## src/rtl/ps2_pkg.sv

```systemverilog
// Shared types and constants for the PS/2 scan-code sequencer: decoder states,
// prefix and ignored byte values, the queued event record and a BCD helper.
package ps2_pkg;

  typedef enum logic [1:0] {
    ST_IDLE    = 2'd0,
    ST_EXT     = 2'd1,
    ST_BRK     = 2'd2,
    ST_EXT_BRK = 2'd3
  } ps2_state_e;

  localparam logic [7:0] PREFIX_EXT = 8'hE0;
  localparam logic [7:0] PREFIX_BRK = 8'hF0;

  // Keyboard status/response bytes that never encode a key
  localparam logic [7:0] IGN_ERR0   = 8'h00;
  localparam logic [7:0] IGN_BAT_OK = 8'hAA;
  localparam logic [7:0] IGN_ECHO   = 8'hEE;
  localparam logic [7:0] IGN_ACK    = 8'hFA;
  localparam logic [7:0] IGN_RESEND = 8'hFE;
  localparam logic [7:0] IGN_ERR1   = 8'hFF;

  typedef struct packed {
    logic [7:0] code;
    logic       ext;
    logic       make;
  } ps2_event_t;

  localparam int EVENT_W = $bits(ps2_event_t);

  function automatic logic is_ignored(input logic [7:0] b);
    return (b == IGN_ERR0) || (b == IGN_BAT_OK) || (b == IGN_ECHO) ||
           (b == IGN_ACK)  || (b == IGN_RESEND) || (b == IGN_ERR1);
  endfunction

  // Two-digit BCD increment, 99 wraps to 00
  function automatic logic [7:0] bcd_inc(input logic [7:0] v);
    logic [3:0] tens;
    logic [3:0] units;
    tens  = v[7:4];
    units = v[3:0];
    if (units == 4'd9) begin
      units = 4'd0;
      tens  = (tens == 4'd9) ? 4'd0 : tens + 4'd1;
    end else begin
      units = units + 4'd1;
    end
    return {tens, units};
  endfunction

endpackage

```

## src/rtl/ps2_event_fifo.sv

```systemverilog
// First-word-fall-through event queue. Head is visible combinationally so a
// push in cycle N shows up as out_valid in cycle N+1; data reads as zero when empty.
module ps2_event_fifo #(
  parameter int DEPTH = 4,
  parameter int WIDTH = 10
) (
  input  logic             clk,
  input  logic             resetn,
  input  logic             push,
  input  logic [WIDTH-1:0] push_data,
  input  logic             pop_ready,
  output logic             out_valid,
  output logic [WIDTH-1:0] out_data,
  output logic             drop
);

  localparam int AW = (DEPTH > 1) ? $clog2(DEPTH) : 1;
  localparam logic [AW:0] FULL_CNT = (AW + 1)'(DEPTH);

  logic [WIDTH-1:0] mem_q [DEPTH];
  logic [AW-1:0]    wr_ptr_q, wr_ptr_d;
  logic [AW-1:0]    rd_ptr_q, rd_ptr_d;
  logic [AW:0]      count_q, count_d;
  logic             full;
  logic             pop;
  logic             wr_en;

  always_comb begin
    full      = (count_q == FULL_CNT);
    out_valid = (count_q != '0);
    out_data  = out_valid ? mem_q[rd_ptr_q] : '0;
    pop       = out_valid && pop_ready;
    // A pop in the same cycle frees the slot, so a full queue still accepts
    wr_en     = push && (!full || pop);
    drop      = push && full && !pop;

    wr_ptr_d = wr_ptr_q;
    rd_ptr_d = rd_ptr_q;
    count_d  = count_q;
    if (wr_en) wr_ptr_d = wr_ptr_q + 1'b1;
    if (pop)   rd_ptr_d = rd_ptr_q + 1'b1;
    unique case ({wr_en, pop})
      2'b10:   count_d = count_q + 1'b1;
      2'b01:   count_d = count_q - 1'b1;
      default: count_d = count_q;
    endcase
  end

  always_ff @(posedge clk) begin
    if (!resetn) begin
      wr_ptr_q <= '0;
      rd_ptr_q <= '0;
      count_q  <= '0;
    end else begin
      wr_ptr_q <= wr_ptr_d;
      rd_ptr_q <= rd_ptr_d;
      count_q  <= count_d;
    end
  end

  always_ff @(posedge clk) begin
    if (resetn && wr_en) mem_q[wr_ptr_q] <= push_data;
  end

endmodule

```

## src/rtl/ps2_key_sequencer.sv

```systemverilog
// Decodes PS/2 set-2 scan bytes into make/break key events, filters typematic
// repeats of the held key, counts presses in BCD and queues events for a consumer.
module ps2_key_sequencer
  import ps2_pkg::*;
#(
  parameter int FIFO_DEPTH = 4
) (
  input  logic       clk,
  input  logic       resetn,
  input  logic       byte_valid,
  input  logic [7:0] byte_data,
  output logic       ev_valid,
  input  logic       ev_ready,
  output logic [7:0] ev_code,
  output logic       ev_ext,
  output logic       ev_make,
  output logic       held,
  output logic [7:0] press_cnt,
  output logic       overflow
);

  ps2_state_e       state_q, state_d;
  logic             held_valid_q, held_valid_d;
  logic [8:0]       held_key_q, held_key_d;
  logic [7:0]       press_cnt_q, press_cnt_d;
  logic             overflow_q, overflow_d;

  logic             dec_fire;
  logic             dec_make;
  logic             dec_ext;
  logic [8:0]       dec_key;
  logic             same_key;
  logic             push;
  ps2_event_t       push_ev;
  ps2_event_t       head_ev;
  logic [EVENT_W-1:0] head_bits;
  logic             fifo_drop;

  always_comb begin
    state_d  = state_q;
    dec_fire = 1'b0;
    dec_make = 1'b0;
    dec_ext  = 1'b0;
    if (byte_valid) begin
      unique case (state_q)
        ST_IDLE: begin
          if (byte_data == PREFIX_EXT)      state_d = ST_EXT;
          else if (byte_data == PREFIX_BRK) state_d = ST_BRK;
          else if (!is_ignored(byte_data)) begin
            dec_fire = 1'b1;
            dec_make = 1'b1;
          end
        end
        ST_EXT: begin
          if (byte_data == PREFIX_BRK)      state_d = ST_EXT_BRK;
          else if (byte_data != PREFIX_EXT) begin
            dec_fire = 1'b1;
            dec_make = 1'b1;
            dec_ext  = 1'b1;
            state_d  = ST_IDLE;
          end
        end
        ST_BRK, ST_EXT_BRK: begin
          if (byte_data != PREFIX_EXT && byte_data != PREFIX_BRK) begin
            dec_fire = 1'b1;
            dec_ext  = (state_q == ST_EXT_BRK);
            state_d  = ST_IDLE;
          end
        end
        default: state_d = ST_IDLE;
      endcase
    end
  end

  always_comb begin
    dec_key      = {dec_ext, byte_data};
    same_key     = held_valid_q && (held_key_q == dec_key);
    push         = 1'b0;
    held_valid_d = held_valid_q;
    held_key_d   = held_key_q;
    press_cnt_d  = press_cnt_q;
    if (dec_fire) begin
      if (dec_make) begin
        // A make of the key already held is typematic repeat
        if (!same_key) begin
          push         = 1'b1;
          held_key_d   = dec_key;
          held_valid_d = 1'b1;
          press_cnt_d  = bcd_inc(press_cnt_q);
        end
      end else begin
        push = 1'b1;
        if (same_key) held_valid_d = 1'b0;
      end
    end
    push_ev.code = byte_data;
    push_ev.ext  = dec_ext;
    push_ev.make = dec_make;
    overflow_d   = overflow_q | fifo_drop;
  end

  always_ff @(posedge clk) begin
    if (!resetn) begin
      state_q      <= ST_IDLE;
      held_valid_q <= 1'b0;
      held_key_q   <= '0;
      press_cnt_q  <= 8'h00;
      overflow_q   <= 1'b0;
    end else begin
      state_q      <= state_d;
      held_valid_q <= held_valid_d;
      held_key_q   <= held_key_d;
      press_cnt_q  <= press_cnt_d;
      overflow_q   <= overflow_d;
    end
  end

  ps2_event_fifo #(
    .DEPTH (FIFO_DEPTH),
    .WIDTH (EVENT_W)
  ) u_fifo (
    .clk       (clk),
    .resetn    (resetn),
    .push      (push),
    .push_data (push_ev),
    .pop_ready (ev_ready),
    .out_valid (ev_valid),
    .out_data  (head_bits),
    .drop      (fifo_drop)
  );

  assign head_ev   = head_bits;
  assign ev_code   = head_ev.code;
  assign ev_ext    = head_ev.ext;
  assign ev_make   = head_ev.make;
  assign held      = held_valid_q;
  assign press_cnt = press_cnt_q;
  assign overflow  = overflow_q;

endmodule

```

## config.mk

```make
export PLATFORM = ihp-sg13g2
export DESIGN_NAME = ps2_key_sequencer
export DESIGN_NICKNAME = d
export VERILOG_FILES = /design/src/rtl/ps2_pkg.sv /design/src/rtl/ps2_event_fifo.sv /design/src/rtl/ps2_key_sequencer.sv
export SDC_FILE = /design/constraint.sdc
export NUM_CORES = 1
export LEC_CHECK = 0
export ABC_AREA = 1
export BUFFER_PORTS_ARGS = -buffer_cell sg13g2_buf_2
export CORE_MARGIN = 20
export CORE_UTILIZATION = 40
export DETAILED_ROUTE_END_ITERATION = 7
export PLACE_DENSITY_LB_ADDON = 0.12
export REMOVE_ABC_BUFFERS = 1
export SYNTH_ARGS = -nofsm -noshare
export SYNTH_HDL_FRONTEND = slang
export SYNTH_HIERARCHICAL = 1
export SYNTH_SLANG_ARGS = --single-unit
```

## constraint.sdc

```tcl
create_clock -name clk -period 1.6 [get_ports clk]
set_input_delay 0 -clock clk [delete_from_list [all_inputs] [get_ports clk]]
set_output_delay 0 -clock clk [all_outputs]
set_load 0.05 [all_outputs]
```

==> impl_metrics.tcl <==
set metrics [dict create \
    outcome "complete, but fails checks" \
    failing_checks "fanout limit" \
    worstMarginPinSlew_ns 0.205 \
    htree_levels 4 \
    syn_inst 448 \
    slowest_stage "dfrbpq_2" \
    fill_cells 954 \
    detail-route-antenna-nets 0 \
    number_of_detailed_route_iterations_in_the_first_pass 4 \
    row_count 33 \
    globalRoute.totalOverflow 0 \
    cellInternalPower_mw 4.01 \
    synth_seq_cells 70 \
    worstSetupPathDepth 13 \
    netlist_top_cells_area "dfrbpq_1 51%, o21ai_1 8.8%, nand2_1 8.1%" \
    regToRegEndpoint "u_fifo/mem_q[1][2]$_DFFE_PP_" \
    yosysWarnings 4 \
    switching_share_pct 23.3 \
    number_of_antenna_violations_at_the_first_check_in_global_routing 0 \
    final_core_utilization_pct 53.7 \
    p_leak_nw 505 \
    routabilityCongestion 0.488 \
    critical_path_required_ns 1.80 \
    min_delay_path_depth 4 \
    crit_path_max_fanout 5 \
    pwr-share-clk_pct 24.4 \
    layout.cells.non_filler 629 \
    crit_path_end_kind "flop" \
    grt_pass1_wl_microns 19100 \
    design.portCount 33 \
    area_growth_pct 29.4 \
    tritoncts_num_sinks 70 \
    synth_area_sq_um 6690 \
    synth.area.mux_share_pct 0 \
    grt_util_all_layers_pct 5.85 \
    clk_transition_reported_paths_ns 0.03 \
    placedCellCount 566 \
    yosysTopAreaCellShare_pct 51.3 \
    vias_per_cell 5.26 \
    clock.fmax_mhz 628 \
    hold_path.startpoint "byte_data[2]" \
    synthDistinctLibCells 30 \
    fp.dieArea_sq_um 28700 \
    fp.dieW_microns 169 \
    synth_compound_gate_area_share_pct 15.6 \
    clk_latency_ns 0.33 \
    cp_top_family "simple AND/OR/NAND/NOR gates" \
    r2r-start "state_q[1]$_SDFFE_PN0P_" \
    switching_power_mw 1.22 \
    routed_wire_length_per_instance_microns 19.6 \
    setup-violations-final 0 \
    netlist.top_cell.by_area "dfrbpq_1" \
    via_count 3310 \
    final_layout_size_suffix_gt1_share_pct 18.8 \
    final_nets 633 \
    place.port_buffers 32 \
    holdWs_ns 0.0732 \
    post-route-period-util_pct 99.5 \
    r2r.worst_path.cells 13 \
    report.final.slew_viol_count 0 \
    tritoncts.num_buffers 17 \
    core_region_area_sq_um 16100 \
    drc_markers 0 \
    setup_total_negative_slack_ns 0 \
    postSynthAreaPerCell_sq_um 14.9 \
    number_of_failing_hold_endpoints_at_the_final_stage 0 \
    cp.arrival_ns 1.79 \
    maxCapViolCount 0 \
    power.ir.vdd_worst_v 0.0151 \
    tritoncts "done" \
    start_kind "flop" \
    final_cell_area_sq_um 8650 \
    regToRegSetupSlack_ns 0.007 \
    hold_class "in -> reg" \
    critPathMaxStageDelay_ns 0.19 \
    fin_crit_ns 1.59 \
    maximum_number_of_pins_on_one_net_before_global_route_repair 17 \
    post-dp-hpwl_microns 9000 \
    final.setup_skew_ns 0.00410 \
    floorplan.tapcells 0 \
    timing.critical_path.buf_inv 4 \
    root_buffer "buf_4" \
    worstSetupPathType "reg -> reg" \
    power.share.combinational_pct 18.4 \
    via_count_of_the_first_global_routing_pass 3263 \
    hold-path-endpoint "held_key_q[2]$_SDFFE_PN0P_" \
    synth_comb_area_leader "simple AND/OR/NAND/NOR gates" \
    xor_xnor_fraction_of_synth_area_pct 1.95 \
    placed_area_sq_um 7620 \
    max_fanout_violation_count 1 \
    totalWireLength_microns 12300 \
    yosysSeqAreaShare_pct 51.3 \
    clk_path_buf_depth 2 \
    powerDensity_nw_per_um2 604 \
    dieHeight_microns 169 \
    drt_first_iter_violations 133 \
    relSlewSlack_pct 91.8 \
    floorplan.initialDensity_pct 41.5 \
    power_frac_seq_pct 57.2 \
    rsz0062_at_grt "true" \
    antenna-diode-count 0 \
    timing.critical_path.cells "inv_2 -> nand2_2 -> nor2_2 -> nand3_1 -> a21oi_2 -> and2_1 -> inv_2 -> a21oi_2 -> and2_2 -> nand2_2 -> buf_2 -> buf_1 -> o21ai_1" \
    yosys.area_share.simple_pct 23.5 \
]
[registers in the layout (all words and copies together) (netlist names), named ones only]
signal,count
u_fifo/count_q,3
held_key_q,9
state_q,2
u_fifo/wr_ptr_q,2
overflow,1
u_fifo/rd_ptr_q,2
press_cnt,8
held,1
u_fifo/mem_q,40
[cells in the mapped netlist]
cell type and number:
nand4_1 3, nor4_1 1, nor3_1 9, and2_1 1
nand3_1 23, a21oi_2 2, xor2_1 2, buf_16 1
nand2b_1 27, buf_2 3, and3_1 1, buf_1 9
nor2b_1 4, inv_2 1, a221oi_1 1, tiehi 2
buf_8 1, o21ai_1 65, nor2_2 8, xnor2_1 7
nand2_2 12, a21oi_1 45, nand2b_2 1, and2_2 1
buf_4 4, nor2_1 17, nand2_1 75, dfrbpq_1 70
inv_1 50, nor2b_2 2
[metrics by stage]
step | total power, mW | worst slack [ns]
after global placement | 3.89 | 0.00176
after global routing | 5.48 | -0.0964
final | 5.23 | 0.00726
after detailed placement | 3.91 | -0.0385
after CTS | 5.22 | 0.00807
after floorplan | 3.61 | -0.158
[routing by layer]
layer | share of wire [%] | routed length, microns | up-vias | global-route usage (%)
Metal4 | 1.3 | 163 | 0 | 0
Metal3 | 43 | 5260 | 43 | 9.28
Metal2 | 56 | 6880 | 1473 | 14.8
Metal1 | - | - | 1794 | -
Metal5 | 0 | 0 | - | 0
[worst register-to-register path, stage by stage (launching register included)]
cell and delay (ns):
dfrbpq_2 0.19, inv_2 0.04, nand2_2 0.06, nor2_2 0.06, nand3_1 0.19, a21oi_2 0.12
and2_1 0.11, inv_2 0.05, a21oi_2 0.10, and2_2 0.15, nand2_2 0.09, buf_2 0.11
buf_1 0.07, o21ai_1 0.09
[area by class of cell]
| type | count | area, sq um | share of cell area, % |
|---|---|---|---|
| Clock buffer | 17 | 392 | 4.53 |
| Clock inverter | 10 | 54.4 | 0.629 |
| Inverter | 51 | 288 | 3.33 |
| Multi-Input combinational cell | 307 | 2810 | 32.5 |
| Sequential cell | 70 | 3440 | 39.7 |
| Tie cell | 70 | 508 | 5.87 |
| Timing Repair Buffer | 104 | 1160 | 13.4 |
[what timing repair did]
action	4_1_cts	5_1_grt
pin swaps	1	11
endpoints found under the hold margin	50	0
setup buffers	1	25
hold buffers	11	0
endpoints found under the setup margin	17	42
gates cloned	0	0
gates resized for setup	1	48
[worst max-delay path by stage]
stage | startpoint | endpoint | slack (ns)
global route | state_q[0]$_SDFFE_PN0P_ | u_fifo/mem_q[1][2]$_DFFE_PP_ | -0.1
detailed placement | held_key_q[6]$_SDFFE_PN0P_ | u_fifo/count_q[2]$_SDFFE_PN0P_ | -0.04
finish | state_q[1]$_SDFFE_PN0P_ | u_fifo/mem_q[1][2]$_DFFE_PP_ | 0.007
CTS | state_q[0]$_SDFFE_PN0P_ | u_fifo/mem_q[1][8]$_DFFE_PP_ | 0.008
floorplan | state_q[1]$_SDFFE_PN0P_ | u_fifo/mem_q[2][0]$_DFFE_PP_ | -0.16
global placement | held_key_q[6]$_SDFFE_PN0P_ | u_fifo/count_q[2]$_SDFFE_PN0P_ | 0.002
[power groups by stage]
stage	sequential, mW	combinational (mW)	clock, mW
2_1_floorplan	2.99	0.627	0
3_3_place_gp	3.01	0.885	0
3_5_place_dp	3.01	0.900	0
4_1_cts	2.99	0.924	1.31
5_1_grt	3.02	1.08	1.38
6_report	2.99	0.964	1.27
[cells by family after synthesis]
family,count (synthesis)
buf+inv,69
xor+xnor,9
compound gates,113
simple gates,185
flops,70
other cells,2
[placed cells by master, fill, tap and decap left out, types with 3 or more instances in the layout]
cell type / n
nor2b_2: 3
inv_1: 55
dlygate4sd3_1: 8
buf_2: 30
buf_8: 30
nand2_1: 65
xnor2_1: 7
nor2b_1: 3
inv_2: 6
buf_4: 5
buf_1: 45
dfrbpq_1: 66
nand4_1: 3
nand2b_1: 27
nor2_1: 13
dlygate4sd2_1: 3
o21ai_1: 65
a21oi_1: 44
nor2_2: 12
a21oi_2: 3
tiehi: 70
nor3_1: 8
nand2_2: 22
nand3_1: 23
dfrbpq_2: 4
No activity file was read; power rests on OpenSTA's default activity.
